==> src/rtl/snek_pkg.sv <==
// Shared encodings and defaults for the snake game sequencer and its food placer.
package snek_pkg;

    localparam int GRID_W_DEF = 32;
    localparam int GRID_H_DEF = 24;
    localparam int CELL_PX    = 20;

    localparam logic [4:0] FOOD_RST_H = 5'd20;
    localparam logic [4:0] FOOD_RST_V = 5'd11;

    typedef enum logic [2:0] {
        DIR_L    = 3'd0,
        DIR_R    = 3'd1,
        DIR_D    = 3'd2,
        DIR_U    = 3'd3,
        DIR_NONE = 3'd4
    } dir_e;

    typedef enum logic [1:0] {
        ST_IDLE = 2'd0,
        ST_PLAY = 2'd1,
        ST_DEAD = 2'd2
    } state_e;

    function automatic dir_e dir_opposite(input dir_e d);
        case (d)
            DIR_L:   return DIR_R;
            DIR_R:   return DIR_L;
            DIR_D:   return DIR_U;
            DIR_U:   return DIR_D;
            default: return DIR_NONE;
        endcase
    endfunction

endpackage

==> src/rtl/snek_food_lfsr.sv <==
// Food placer: free-running LFSR, one candidate per clk after go, done pulse on accept or after 64 tries.
// Result is valid with done; no backpressure, the caller must take it on the pulse.
module snek_food_lfsr
    import snek_pkg::*;
#(
    parameter int          GRID_W    = GRID_W_DEF,
    parameter int          GRID_H    = GRID_H_DEF,
    parameter logic [15:0] LFSR_SEED = 16'hACE1
) (
    input  logic       clk,
    input  logic       reset,
    input  logic       go,
    input  logic [4:0] head_h,
    input  logic [4:0] head_v,
    output logic       done,
    output logic [4:0] found_h,
    output logic [4:0] found_v
);

    localparam logic [5:0] W6 = 6'(GRID_W);
    localparam logic [5:0] H6 = 6'(GRID_H);

    logic [15:0] lfsr;
    logic        busy;
    logic [5:0]  tries;
    logic        fb;
    logic [4:0]  cand_h;
    logic [4:0]  cand_v;
    logic        accept;

    // x^16 + x^14 + x^13 + x^11
    assign fb     = lfsr[15] ^ lfsr[13] ^ lfsr[12] ^ lfsr[10];
    assign cand_h = lfsr[4:0];
    assign cand_v = lfsr[9:5];
    assign accept = ({1'b0, cand_h} < W6) && ({1'b0, cand_v} < H6) &&
                    !((cand_h == head_h) && (cand_v == head_v));

    always_ff @(posedge clk) begin
        if (reset) begin
            lfsr    <= LFSR_SEED;
            busy    <= 1'b0;
            tries   <= '0;
            done    <= 1'b0;
            found_h <= '0;
            found_v <= '0;
        end else begin
            lfsr <= {lfsr[14:0], fb};
            done <= 1'b0;
            if (go) begin
                busy  <= 1'b1;
                tries <= '0;
            end else if (busy) begin
                if (accept) begin
                    done    <= 1'b1;
                    found_h <= cand_h;
                    found_v <= cand_v;
                    busy    <= 1'b0;
                end else if (tries == 6'd63) begin
                    done    <= 1'b1;
                    found_h <= '0;
                    found_v <= '0;
                    busy    <= 1'b0;
                end else begin
                    tries <= tries + 6'd1;
                end
            end
        end
    end

endmodule

==> src/rtl/snek_ctrl.sv <==
// Snake game sequencer: direction filter, step pacing, wall/body death, eating, score and food placement.
// run/grow_flag/dir update one clk after frame_tick and hold for the frame; no backpressure.
module snek_ctrl
    import snek_pkg::*;
#(
    parameter int          FRAMES_PER_STEP = 8,
    parameter int          GRID_W          = GRID_W_DEF,
    parameter int          GRID_H          = GRID_H_DEF,
    parameter int          MAXLEN          = 16,
    parameter logic [15:0] LFSR_SEED       = 16'hACE1
) (
    input  logic       clk,
    input  logic       reset,
    input  logic       frame_tick,
    input  logic [3:0] btn,
    input  logic       start,
    input  logic [4:0] head_h,
    input  logic [4:0] head_v,
    input  logic       body_hit,
    output logic       run,
    output logic       grow_flag,
    output logic [2:0] dir,
    output logic [4:0] food_h,
    output logic [4:0] food_v,
    output logic [7:0] score,
    output logic [1:0] state
);

    localparam logic [7:0] CNT_LAST = 8'(FRAMES_PER_STEP - 1);
    localparam logic [7:0] LEN_MAX  = 8'(MAXLEN);
    localparam logic [4:0] H_LAST   = 5'(GRID_W - 1);
    localparam logic [4:0] V_LAST   = 5'(GRID_H - 1);

    state_e     state_q, state_d;
    dir_e       dir_q, pend_q, sel;
    logic [7:0] len_q, cnt_q;
    logic       hit_q, start_q;
    logic       start_rise, step, wall, move, eat, sel_ok, grow_ok;
    logic       food_done;
    logic [4:0] found_h, found_v;

    assign start_rise = start & ~start_q;
    assign step       = (state_q == ST_PLAY) && frame_tick && (cnt_q == CNT_LAST);
    assign sel_ok     = (sel != DIR_NONE) && (sel != dir_opposite(dir_q));
    assign eat        = move && (head_h == food_h) && (head_v == food_v);
    assign grow_ok    = len_q < LEN_MAX;

    assign dir   = dir_q;
    assign state = state_q;

    always_comb begin
        sel = DIR_NONE;
        if (btn[0])      sel = DIR_L;
        else if (btn[1]) sel = DIR_R;
        else if (btn[2]) sel = DIR_D;
        else if (btn[3]) sel = DIR_U;
    end

    always_comb begin
        wall = 1'b0;
        case (pend_q)
            DIR_L:   wall = (head_h == 5'd0);
            DIR_R:   wall = (head_h == H_LAST);
            DIR_U:   wall = (head_v == 5'd0);
            DIR_D:   wall = (head_v == V_LAST);
            default: wall = 1'b0;
        endcase
    end

    always_comb begin
        state_d = state_q;
        move    = 1'b0;
        case (state_q)
            ST_IDLE: if (start_rise) state_d = ST_PLAY;
            ST_PLAY: begin
                if (step && (pend_q != DIR_NONE)) begin
                    if (wall || hit_q) state_d = ST_DEAD;
                    else               move    = 1'b1;
                end
            end
            ST_DEAD: if (start_rise) state_d = ST_IDLE;
            default: state_d = ST_IDLE;
        endcase
    end

    always_ff @(posedge clk) begin
        if (reset) state_q <= ST_IDLE;
        else       state_q <= state_d;
    end

    always_ff @(posedge clk) begin
        if (reset) begin
            run       <= 1'b0;
            grow_flag <= 1'b0;
            dir_q     <= DIR_NONE;
            pend_q    <= DIR_NONE;
            food_h    <= FOOD_RST_H;
            food_v    <= FOOD_RST_V;
            score     <= '0;
            len_q     <= 8'd1;
            cnt_q     <= '0;
            hit_q     <= 1'b0;
            start_q   <= 1'b0;
        end else begin
            start_q <= start;
            // Outputs to the body generator only move on frame boundaries.
            if (frame_tick) begin
                run       <= move;
                grow_flag <= eat && grow_ok;
                if (move) dir_q <= pend_q;
            end
            if (food_done) begin
                food_h <= found_h;
                food_v <= found_v;
            end
            if ((state_q == ST_IDLE) && start_rise) begin
                score <= '0;
                len_q <= 8'd1;
                cnt_q <= '0;
                hit_q <= 1'b0;
            end
            if (state_q == ST_PLAY) begin
                if (frame_tick) cnt_q <= (cnt_q == CNT_LAST) ? 8'd0 : cnt_q + 8'd1;
                hit_q <= step ? 1'b0 : (hit_q | body_hit);
                if (sel_ok) pend_q <= sel;
                if (eat) begin
                    if (grow_ok)       len_q <= len_q + 8'd1;
                    if (score != 8'hFF) score <= score + 8'd1;
                end
            end
        end
    end

    snek_food_lfsr #(
        .GRID_W    (GRID_W),
        .GRID_H    (GRID_H),
        .LFSR_SEED (LFSR_SEED)
    ) u_food (
        .clk     (clk),
        .reset   (reset),
        .go      (eat),
        .head_h  (head_h),
        .head_v  (head_v),
        .done    (food_done),
        .found_h (found_h),
        .found_v (found_v)
    );

endmodule
==> config.mk <==
export PLATFORM = asap7
export DESIGN_NAME = snek_ctrl
export DESIGN_NICKNAME = d
export VERILOG_FILES = /design/src/rtl/snek_pkg.sv /design/src/rtl/snek_food_lfsr.sv /design/src/rtl/snek_ctrl.sv
export SDC_FILE = /design/constraint.sdc
export NUM_CORES = 1
export LEC_CHECK = 0
export BUFFER_PORTS_ARGS = -buffer_cell BUFx2_ASAP7_75t_R
export CORE_UTILIZATION = 35
export CORNER = BC
export CTS_CLUSTER_DIAMETER = 25
export DETAILED_ROUTE_END_ITERATION = 6
export PLACE_DENSITY = 0.5
export SLEW_MARGIN = 15
export SYNTH_ARGS = -nofsm -noshare
export SYNTH_HDL_FRONTEND = slang
export SYNTH_SLANG_ARGS = --single-unit
==> constraint.sdc <==
# times in ps, capacitances in fF
create_clock -name clk -period 565 [get_ports clk]
set_input_delay 28.25 -clock clk [delete_from_list [all_inputs] [get_ports clk]]
set_output_delay 28.25 -clock clk [all_outputs]
set_load 10 [all_outputs]
# Word-level counts from Yosys, hierarchy flattened
# Cells that the tools add are included.
# W data, S select, Z words.
[op_classes] magnitude_cmp=2 n_eq_ne=24 bitwise_logic=10 n_reduce_logical=26 add_sub_neg=4 n_mux=38
[op_table] cell="$mux W8" count=12
[op_table] cell="$add A8 B1 Y8 const B" count=3
[op_table] cell="$eq A5 B5 Y1" count=4
[op_table] cell="$mux W5" count=3
[op_table] cell="$eq A3 B2 Y1 const B" count=4
[op_table] cell="$mux W1" count=12
[op_table] cell="$mux W3" count=4
[op_table] cell="$pmux W3 S4" count=1
[op_table] cell="$eq A5 B5 Y1 const B" count=2
[op_table] cell="$logic_and A1 B1 Y1" count=10
[op_table] cell="$logic_not A5 Y1" count=2
[op_table] cell="$eq A8 B3 Y1 const B" count=1
[op_table] cell="$lt A8 B5 Y1 const B" count=1
[op_table] cell="$mux W2" count=4
[op_table] cell="$ne A8 B8 Y1 const B" count=1
[op_table] cell="$add A6 B1 Y6 const B" count=1
[op_table] cell="$eq A3 B1 Y1 const B" count=2
[op_table] cell="$eq A6 B6 Y1 const B" count=1
[op_table] cell="$logic_not A3 Y1" count=2
[op_table] cell="$ne A3 B3 Y1 const B" count=2
[op_table] cell="$pmux W2 S3" count=1
[op_table] cell="$reduce_and A3 Y1" count=2
[op_table] cell="$lt A5 B5 Y1 const B" count=1
[op_table] cell="$not A1 Y1" count=5
[op_table] cell="other kinds (17)" count=23
[word_totals] input_bits=19 output_inout_bits=25 regBits=80 elab_cells=122

# Depth between registers and ports, before layout
# Gate-level depths: netlist (run 1).
[logic_depth] word_depth=10 ltp_mapped=7 mapped_depth_nobuf=6

# Modules after synthesis
# From an unflattened synthesis (run 1), not the netlist that was laid out.
[unflattened] hier_cells=478 area_unflattened_um2=61.746
[modules_own_cells] module="snek_ctrl" seq_area_each_um2=13.414 instances=1 cells_each=317 area_each_um2=38.550
[modules_own_cells] module="snek_food_lfsr" seq_area_each_um2=9.914 instances=1 cells_each=161 area_each_um2=23.197

# Worst setup path after synthesis (run 1)
# Ideal clock, no wire load.
[synth_path] kind="register -> register" from="register state_q[0] (netlist: state[0])" to="register len_q[4]" arrival_time_ps=204.7 path_buffers=1 t_required_ps=549.9 path_stages_with_launch=8 setup_slack_ps=345.3 period_less_slack_ps=219.7 setup_ps=15.1 path_cell_list="DFFHQNx1 INVx2 AND4x1 AND3x1 AND4x2 BUFx6f AND3x1 OA21x2"
[synth_via] elab_chain_len=10 word_cells_on_any_way=14 classes_between="eq/ne (1); mux (6); reduce/logical (7)"
[synth_lines] element="from (decl)" line="snek_ctrl.sv:34" rtl="state_e state_q, state_d;"
[synth_lines] element="from (signal assigned)" line="snek_ctrl.sv:88" rtl="else state_q <= state_d;"
[synth_lines] element="$eq A2 B1 Y1" line="snek_ctrl.sv:43, snek_ctrl.sv:73, snek_ctrl.sv:122"
[synth_lines] element="$logic_and A1 B1 Y1 (2 in a row)" line="snek_ctrl.sv:43" rtl="assign step = (state_q == ST_PLAY) && frame_tick && (cnt_q == CNT_LAST);"
[synth_lines] element="$logic_and A1 B1 Y1" line="snek_ctrl.sv:76" rtl="if (step && (pend_q != DIR_NONE)) begin"
[synth_lines] element="$mux W1" line="snek_ctrl.sv:76"
[synth_lines] element="$mux W1" line="snek_ctrl.sv:73" rtl="case (state_q)"
[synth_lines] element="$logic_and A1 B1 Y1 (2 in a row)" line="snek_ctrl.sv:45" rtl="assign eat = move && (head_h == food_h) && (head_v == food_v);"
[synth_lines] element="$mux W8" line="snek_ctrl.sv:126" rtl="if (eat) begin"
[synth_lines] element="$mux W8 *" line="snek_ctrl.sv:122" rtl="if (state_q == ST_PLAY) begin"
[synth_lines] element="to (signal assigned)" line="snek_ctrl.sv:127" rtl="if (grow_ok) len_q <= len_q + 8'd1;"
[synth_lines] element="to (decl)" line="snek_ctrl.sv:36" rtl="logic [7:0] len_q, cnt_q;"
# Mark *: on every way between the ends. The rest lies on a longest branch, timed or not.
# A chain may end at the register's enable or synchronous reset.

# Worst setup path in the final report (run 1)
[layout_path] from="register food_v[0]" to="register u_food.found_h[1]"
[layout_via] elab_chain_len=4
[layout_lines] element="from (decl)" line="snek_ctrl.sv:24" rtl="output logic [4:0] food_v,"
[layout_lines] element="from (signal assigned)" line="snek_ctrl.sv:114" rtl="food_v <= found_v;"
[layout_lines] element="$eq A5 B5 Y1" line="snek_ctrl.sv:45"
[layout_lines] element="$logic_and A1 B1 Y1" line="snek_ctrl.sv:45"
[layout_lines] element="$not A1 Y1 (no source line)"
[layout_lines] element="$reduce_and A3 Y1 (no source line)"
[layout_lines] element="to (signal assigned)" line="snek_food_lfsr.sv:55" rtl="found_h <= cand_h;"
[layout_lines] element="to (decl)" line="snek_food_lfsr.sv:16" rtl="output logic [4:0] found_h,"
# No other way between the ends.

==> results of run 1 <==
worst max-delay path, stage by stage (launching register included):
cell and delay, ps:
DFFHQNx1 48, OA22x2 22, AND4x1 22, AND4x2 31, AND4x2 56, AOI211x1 57
OAI21x1 26
path summary, 6_finish.rpt:
kind	cells past startpoint	from	to	slack, ps
worst max-delay path	6	food_v[0]	u_food.found_h[1]	280
worst min-delay path	3	start	start_q	8
worst max register to register	6	food_v[0]	u_food.found_h[1]	280
worst min register to register	1	u_food.lfsr[14]	u_food.lfsr[15]	28
through the flow:
stage	hold WS, ps	setup slack [ps]
after floorplan	30.4	345
after global placement	30.6	291
after detailed placement	30.9	291
after CTS	5.28	284
after global routing	4.65	271
final	7.60	280
power by group through the flow:
stage | logic, mW | registers (mW) | clock network [mW]
6_report | 0.0387 | 0.222 | 0.182
5_1_grt | 0.0406 | 0.222 | 0.192
4_1_cts | 0.0389 | 0.222 | 0.186
3_5_place_dp | 0.0386 | 0.230 | 0
3_3_place_gp | 0.0388 | 0.231 | 0
2_1_floorplan | 0.0311 | 0.230 | 0
per-layer routing:
metal / wire length, µm / share of wire (%) / GRT usage, % / vias to the layer above
M1: - / - / - / 1525
M4: 67 / 6.3 / 1.85 / 37
M7: 0 / 0 / 0 / -
M2: 472 / 45 / 14.9 / 2021
M5: 44 / 4.2 / 2.65 / 0
M3: 476 / 45 / 11.6 / 148
M6: 0 / 0 / 0 / 0
state kept, by name, indices dropped and copies added (netlist names), 6 cells and up:
signal	count
cnt_q	8
len_q	8
u_food.tries	6
u_food.lfsr	16
score	8
area by class of cell:
class / instances / share of cell area (%)
Clock buffer: 14 / 3.46
Clock inverter: 2 / 0.228
Inverter: 52 / 3.58
Multi-Input combinational cell: 279 / 46.9
Sequential cell: 80 / 36.4
Tap cell: 94 / 4.28
Timing Repair Buffer: 45 / 5.15
cell usage in the layout, fill, tap and decap left out, types with 5 or more instances in the layout:
| cell type | synthesis | layout |
|---|---|---|
| BUFx2 | 16 | 45 |
| NOR2x1 | 21 | 21 |
| AOI211x1 | 6 | 6 |
| DFFHQNx1 | 80 | 80 |
| AND2x2 | 23 | 23 |
| OR3x1 | 11 | 11 |
| OR5x1 | 13 | 13 |
| INVx1 | 51 | 51 |
| AND4x1 | 13 | 13 |
| XOR2x2 | 15 | 15 |
| OR2x2 | 17 | 17 |
| XOR2x1 | 6 | 6 |
| AND3x1 | 18 | 18 |
| AOI21x1 | 10 | 10 |
| NAND2x1 | 33 | 33 |
| XNOR2x2 | 9 | 9 |
| AO21x1 | 22 | 22 |
| OA21x2 | 13 | 13 |
| AO32x1 | 7 | 7 |
| OR4x1 | 5 | 5 |
| BUFx4 | 0 | 9 |
| OA211x2 | 9 | 9 |
| OAI21x1 | 12 | 12 |
cells in the mapped netlist, drive strengths merged:
library cell,count,area share [%]
AO31,1,0.41
OA21,13,2.3
NOR3,2,0.56
AO22,1,0.23
AND5,2,0.41
INV,52,4.0
OAI22,1,0.25
AOI211,6,1.8
AO21,23,3.5
DFFHQN,80,41
OR2,17,2.6
OA211,9,1.8
AOI21,10,2.0
AND4,15,2.7
BUF,19,2.8
AND2,23,3.5
XOR2,21,6.0
AO32,7,1.4
AND3,19,2.9
NAND2,33,5.0
XNOR2,9,2.5
OAI21,12,2.4
OR5,13,2.7
NOR2,22,3.5
OA22,1,0.25
NAND3,1,0.28
AOI22,1,0.25
OR3,11,1.7
OR4,5,0.89
AO221,1,0.25
repair_timing:
action                    CTS  global route
hold buffers                1             0
setup buffers               0             0
hold endpoints to repair    1             0
cells by family after synthesis:
family	Yosys count	share of synthesized area, %
AND/OR/NAND/NOR	163	26.8
AO/OA/AOI/OAI	86	17.1
flip-flops	80	40.8
buffers and inverters	71	6.76
XOR/XNOR	30	8.57
==> impl_metrics.tcl, run 1 <==
set metrics [dict create \
    rsz0062_at_grt "no" \
    p_comb_share_pct 8.7 \
    multi_input_area_um2 30.0 \
    dpl.hpwl_um 775 \
    tritoncts.num_buffers 9 \
    initial_core_util_pct 35.4 \
    clock_sinks 80 \
    viasPerCell 6.59 \
    tightest_slew_ps 146 \
    status "complete, no violations" \
    clock_power_share_pct 41.1 \
    clockRootBuffer "BUFx4" \
    place_inst 549 \
    dieHeight_um 14.8 \
    setup_viol 0 \
    critPathMaxFanout 22 \
    finish.utilization_pct 39.6 \
    cap_violations 0 \
    netlist_area_um2 57.2 \
    power_frac_seq_pct 50.2 \
    synthesis.nets 449 \
    crit_arrival_ps 319 \
    antenna_left 0 \
    regArea_um2 23.3 \
    min_period_ps 285 \
    ctsResizeCount 0 \
    setup_tns_ps 0 \
    avgSynthCellArea_um2 0.133 \
    yosysWarnings 1 \
    vias 3731 \
    syn_inst 430 \
    ctsHtreeMaxLevel 3 \
    leakagePower_nw 41.7 \
    switching_share_pct 23.2 \
    cts_tree "built" \
    fin_skew_ps 3.10 \
    worstSetupStartpointType "register" \
    route.detailed.drc 0 \
    end_kind "register" \
    ioPinCount 44 \
    gp_congestion 0.528 \
    drive_above_1_share_pct 32.8 \
    port_buffers 43 \
    dpl-instance-area_um2 61.6 \
    grt_max_degree 42 \
    fmax_ghz 3.51 \
    grt.total_usage_pct 6.30 \
    fp-row-count 47 \
    period_share_pct 50.4 \
    yosysUniqueCellTypes 38 \
    clkSlewWorstSetupHoldPaths_ps 19 \
    drt_first_iter_violations 64 \
    cp.required_ps 600 \
    ys_ff_latch 80 \
    power_density_mw_per_mm2 6930 \
    slew_headroom_pct 54.3 \
    total_power_mw 0.443 \
    fillerInstances 809 \
    hp-class "in -> reg" \
    max-vdd-ir-drop_v 0.00169 \
    slew_violations 0 \
    cts_buffer_depth 2 \
    fin_cells 566 \
    grt_overflow 0 \
    grt_pass1_wl_um 1730 \
    diodes 0 \
    dieArea_um2 218 \
    coreArea_um2 162 \
    hold_viol 0 \
    grt_pass1_vias 3591 \
    first_pass_iters 2 \
    power.switching_mw 0.103 \
    totalWireLength_um 1060 \
    clk_latency_ps 48 \
    crit_type "reg -> reg" \
    nets 486 \
    wl_per_cell_um 1.87 \
    synth-seq-area-share_pct 40.8 \
    p_int_mw 0.340 \
    die-width_um 14.8 \
    area.growth.synth_to_final_pct 11.9 \
    fin_area_um2 64.0 \
]
Note: power is estimated with default switching activity, not from simulation.
==> run 2, diff against run 1 <==
ABC_AREA = 1   (was not set)
PLACE_DENSITY = 0.51   (was 0.5)
clock period = 260 ps   (was 565 ps; I/O delays follow)
==> run 2 against run 1 <==
Global-route usage about the same. Hold slack got worse by 5.7 ps. Routed wire length increased by 16%. Core utilization decreased by 0.26 points. Total power increased by 120%. Non-clock buffer count increased by 13. Clock skew increased by 0.34 ps. Via count increased by 11%. Sequential power increased by 120%. Critical path depth increased by 4.
==> impl_metrics.tcl, run 2 <==
set metrics [dict create \
    slew_violations 0 \
    final_common_cell "DFFHQNx1" \
    path_delay_family "simple AND/OR/NAND/NOR gates" \
    tritoncts.num_buffers 9 \
    setup_tns_ps 0 \
    grt_pass1_vias 4172 \
    synth_ff_type "DFFHQNx1" \
    finish.utilization_pct 39.3 \
    regArea_um2 23.3 \
    drive_above_1_share_pct 30.2 \
    period_share_pct 93.0 \
    slew_headroom_pct 71.5 \
    async_flop_share_pct 0 \
    antenna_left 0 \
    setup_ws_ps 18.1 \
    critical_path.slowest_cell "DFFHQNx1" \
    route.detailed.drc 0 \
    avgSynthCellArea_um2 0.130 \
    cp.required_ps 297 \
    grt_overflow 0 \
    whs_ps 1.93 \
    synth_compound_area_share_pct 18.9 \
    slowest_delay_ps 59 \
    initial_core_util_pct 35.5 \
    cp_cell_sequence "INVx3 -> NAND2x1 -> NOR2x1 -> NAND2x1 -> NAND2x2 -> NOR3x2 -> NAND3x2 -> BUFx6f -> NAND3x1 -> AOI21x1" \
    clk_latency_ps 49 \
    syn_inst 523 \
    crit_arrival_ps 279 \
    synth_xor_area_share_pct 8.28 \
    regMostFlops "u_food.lfsr" \
    place_inst 659 \
    synth_comb_area_leader "simple AND/OR/NAND/NOR gates" \
    status "complete, no violations" \
    cap_violations 0 \
    grt_pass1_wl_um 2000 \
    yosysWarnings 1 \
    clkSlewWorstSetupHoldPaths_ps 19 \
    totalWireLength_um 1230 \
    ctsResizeCount 0 \
    nets 594 \
    cts_tree "built" \
    ctsHtreeMaxLevel 3 \
    tightest_slew_ps 91.1 \
    layout_common_cells "80 x DFFHQNx1, 79 x INVx1, 62 x NOR2x1, 57 x NAND2x1, 50 x BUFx2" \
    clock_sinks 80 \
    worstSetupStartpointType "register" \
    leakagePower_nw 47.5 \
    wl_per_cell_um 1.80 \
    grt.total_usage_pct 6.34 \
    rrSetupSlack_ps 18 \
    vias 4134 \
    synth.most_common_cell "DFFHQNx1" \
    gp_congestion 0.526 \
    fin_area_um2 75.1 \
    dieArea_um2 253 \
    yosys.area.top_type "DFFHQNx1" \
    dpl.hpwl_um 944 \
    synth_top_area_share_pct 34.4 \
    yosysUniqueCellTypes 34 \
    synthesis.nets 542 \
    power_density_mw_per_mm2 12900 \
    clockRootBuffer "BUFx4" \
    dieHeight_um 15.9 \
    fp-row-count 51 \
    netlist_area_um2 67.8 \
    coreArea_um2 191 \
    viasPerCell 6.06 \
    critPathMaxFanout 14 \
    end_kind "register" \
    cts_buffer_depth 2 \
    multi_input_area_um2 38.3 \
    synth-seq-area-share_pct 34.4 \
    crit_buf_inv 2 \
    diodes 0 \
    port_buffers 43 \
    synthTopCellsByCount "80 x DFFHQNx1, 79 x INVx1, 62 x NOR2x1" \
    max-vdd-ir-drop_v 0.00322 \
    fillerInstances 971 \
    setup_viol 0 \
    dpl-instance-area_um2 72.6 \
    hold_viol 0 \
    first_pass_iters 2 \
    ioPinCount 44 \
    cp_common_cell "NAND2x1" \
    synthSimpleGateAreaFrac_pct 29.3 \
    grt_max_degree 31 \
    fmax_ghz 4.13 \
    synthTopCellsByArea "DFFHQNx1 34%, NOR2x1 8.0%, NAND2x1 7.4%" \
    total_power_mw 0.972 \
    yosys.area_share.adder_pct 0 \
    ys_ff_latch 80 \
    area.growth.synth_to_final_pct 10.9 \
    hp-class "in -> reg" \
    crit_type "reg -> reg" \
    dp_worst_setup_slack_ps 24.2 \
    min_period_ps 242 \
    largest_register_ffs 16 \
    drt_first_iter_violations 40 \
    fin_cells 682 \
    die-width_um 15.9 \
    rsz0062_at_grt "no" \
    fin_skew_ps 3.44 \
]
==> run 2: cell types whose count changed after synthesis, sizes merged, moves of 11 or more <==
| cell | delta |
|---|---|
| NOR2 | +47 |
| INV | +35 |
| NAND2 | +28 |
| AOI21 | +26 |
| NAND3 | +16 |
| AND4 | -15 |
| OR2 | -15 |
| OAI21 | +14 |
| OR5 | -12 |
| OR3 | -11 |
==> run 2: timing repair <==
action / in CTS / in global routing
setup buffers: 0 / 0
hold endpoints to repair: 16 / 0
endpoints found under the setup margin: 0 / 0
hold buffers: 7 / 0
==> run 2: worst reg2reg max path: stages, from the launching register on <==
cell	delay (ps)
DFFHQNx1	59
INVx3	12
NAND2x1	8
NOR2x1	13
NAND2x1	12
NAND2x2	15
NOR3x2	17
NAND3x2	37
BUFx6f	35
NAND3x1	15
AOI21x1	10
==> run 2: cell families after synthesis <==
logic type / after synthesis
buffers and inverters: 104
and+or+nand+nor: 188
DFF: 80
xor gates and xnor gates: 35
AOI/OAI and AO/OA: 116
==> run 2: final timing paths <==
kind / endpoint / from / depth (start not counted)
worst min-delay path: start_q / start / 4
worst max-delay path: u_food.found_h[4] / pend_q[0] / 10
worst max register to register: u_food.found_h[4] / pend_q[0] / 10
worst min register to register: u_food.lfsr[15] / u_food.lfsr[14] / 1
==> run 2: per-layer routing <==
layer / global-route usage [%] / vias up / routed length (µm)
M4: 1.42 / 40 / 55
M3: 12.9 / 136 / 620
M7: 0 / - / 0
M2: 14.2 / 2214 / 514
M1: - / 1744 / -
M5: 2.29 / 0 / 39
M6: 0 / 0 / 0
==> run 2: report_power, final <==
part | total [mW] | internal (mW) | switching [mW]
clock network | 0.358 | 0.184 | 0.174
logic | 0.128 | 0.0555 | 0.0726
registers | 0.486 | 0.472 | 0.0144
total | 0.972 | 0.711 | 0.261
==> run 2: final cells by class <==
cell class | instances | share of cell area [%]
inverter | 87 | 5.34
timing repair buffer | 58 | 6.02
sequential | 80 | 31.0
multi-input combinational | 339 | 50.9
clock inverter | 3 | 0.291
tap | 102 | 3.96
clock buffer | 13 | 2.43
==> run 3, diff against run 2 <==
CTS_BUF_LIST = BUFx8_ASAP7_75t_R   (was not set)
==> run 3 against run 2 <==
Non-clock buffer count shrank 4. Via count decreased by 0.46%. Sequential power barely moved. Global-route usage barely moved. Design area barely moved. Flip-flop and latch count did not move. First-iteration DRC count increased by 50%. Largest cell class unchanged.
==> impl_metrics.tcl, run 3 (synthesis results as in run 2) <==
set metrics [dict create \
    fin_area_um2 75.1 \
    grt_pass1_vias 4148 \
    antenna_left 0 \
    min_period_ps 239 \
    port_buffers 43 \
    cp.required_ps 290 \
    cap_violations 0 \
    worstHoldStart "frame_tick" \
    initial_core_util_pct 35.5 \
    grt.total_usage_pct 6.33 \
    wl_m3_um 621 \
    regMostFlops "u_food.lfsr" \
    slowest_delay_ps 57 \
    drt_first_iter_violations 60 \
    ctsHtreeMaxLevel 3 \
    power_density_mw_per_mm2 13300 \
    cts_buffer_depth 2 \
    dieArea_um2 253 \
    slew_headroom_pct 71.2 \
    cp_common_cell "NAND2x1" \
    m4_length_um 54 \
    routed.top_layer "M5" \
    gp_congestion 0.526 \
    die-width_um 15.9 \
    critPathMaxFanout 14 \
    wl_per_cell_um 1.81 \
    path_delay_family "simple AND/OR/NAND/NOR gates" \
    end_kind "register" \
    period_share_pct 91.9 \
    hold_viol 0 \
    fmax_ghz 4.19 \
    cp_cell_sequence "INVx3 -> NAND2x1 -> NOR2x1 -> NAND2x1 -> NAND2x2 -> NOR3x2 -> NAND3x2 -> BUFx6f -> NAND3x1 -> AOI21x1" \
    diodes 0 \
    viasPerCell 6.07 \
    rsz0062_at_grt "no" \
    r2r_cells 10 \
    layout_common_cells "80 x DFFHQNx1, 79 x INVx1, 62 x NOR2x1, 57 x NAND2x1, 46 x BUFx2" \
    setup_tns_ps 0 \
    largest_register_ffs 16 \
    totalWireLength_um 1230 \
    rrSetupSlack_ps 21 \
    clkSlewWorstSetupHoldPaths_ps 13 \
    tightest_slew_ps 92.2 \
    crit_arrival_ps 269 \
    cts_setup_buffers 0 \
    grt_max_degree 31 \
    hp-class "in -> reg" \
    critical_path.slowest_cell "DFFHQNx1" \
    first_pass_iters 2 \
    clk_latency_ps 42 \
    tritoncts.num_buffers 9 \
    worstSetupStartpointType "register" \
    drt-m2-wl_um 516 \
    crit_type "reg -> reg" \
    clockRootBuffer "BUFx8" \
    reg2reg_from "pend_q[0]" \
    vias 4115 \
    nets 590 \
    cts_tree "built" \
    hold_depth 3 \
    ioPinCount 44 \
    hold_end "run" \
    area.growth.synth_to_final_pct 10.8 \
    dieHeight_um 15.9 \
    crit_buf_inv 2 \
    coreArea_um2 191 \
    route.detailed.drc 0 \
    grt_pass1_wl_um 2000 \
    drive_above_1_share_pct 29.7 \
    final_common_cell "DFFHQNx1" \
    r2r_end "u_food.found_v[1]" \
    status "complete, no violations" \
    fin_skew_ps 2.90 \
    dpl.hpwl_um 944 \
    fp-row-count 51 \
    clock_sinks 80 \
    dpl-instance-area_um2 72.6 \
    max-vdd-ir-drop_v 0.00318 \
    slew_violations 0 \
    leakagePower_nw 47.5 \
    setup_viol 0 \
    whs_ps 1.37 \
    grt_overflow 0 \
]
run 3: worst register-to-register path: stages (launching register included):
cell	delay, ps
DFFHQNx1	57
INVx3	12
NAND2x1	8
NOR2x1	13
NAND2x1	12
NAND2x2	15
NOR3x2	17
NAND3x2	37
BUFx6f	35
NAND3x1	14
AOI21x1	10
run 3: how the worst max path moves through the flow:
stage,startpoint,cells after the start,endpoint
6_report,pend_q[0],10,u_food.found_v[1]
5_1_grt,pend_q[0],10,u_food.found_h[4]
4_1_cts,pend_q[0],10,u_food.found_h[4]
3_5_place_dp,pend_q[0],10,u_food.found_h[4]
3_3_place_gp,pend_q[0],10,u_food.found_v[2]
2_1_floorplan,state[0],7,u_food.done
run 3: power by group:
part / total (mW) / switching [mW] / internal, mW
Clock: 0.381 / 0.181 / 0.200
Combinational: 0.127 / 0.0723 / 0.0545
Sequential: 0.489 / 0.0144 / 0.475
Total: 0.998 / 0.268 / 0.730
run 3: stage by stage:
step | power [mW] | utilization (%) | setup slack (ps) | std cells
global placement | 0.631 | 38.0 | 28.2 | 659
floorplan | 0.608 | - | 53.8 | 523
global route | 1.02 | 39.3 | 15.2 | 678
detailed placement | 0.631 | 38.0 | 24.2 | 659
CTS | 1.00 | 39.3 | 22.8 | 678
finish | 0.998 | 39.3 | 21.1 | 678
run 3: what timing repair did:
| item | CTS | global route |
|---|---|---|
| hold endpoints to repair | 5 | 0 |
| gates resized for setup | 0 | 0 |
| hold buffers | 3 | 0 |
run 3: final cells by class:
class / instances / area (µm²)
Fill cell: 968 / 116
Multi-Input combinational cell: 339 / 38.3
Sequential cell: 80 / 23.3
Timing Repair Buffer: 54 / 4.23
Inverter: 87 / 4.01
Tap cell: 102 / 2.97
Clock buffer: 11 / 1.92
Clock inverter: 5 / 0.365
run 3: per-layer routing:
metal | vias to the layer above | GRT usage [%]
M1 | 1736 | -
M2 | 2216 | 14.3
M3 | 125 | 12.9
M4 | 38 | 1.40
M5 | 0 | 2.20
M6 | 0 | 0
M7 | - | 0
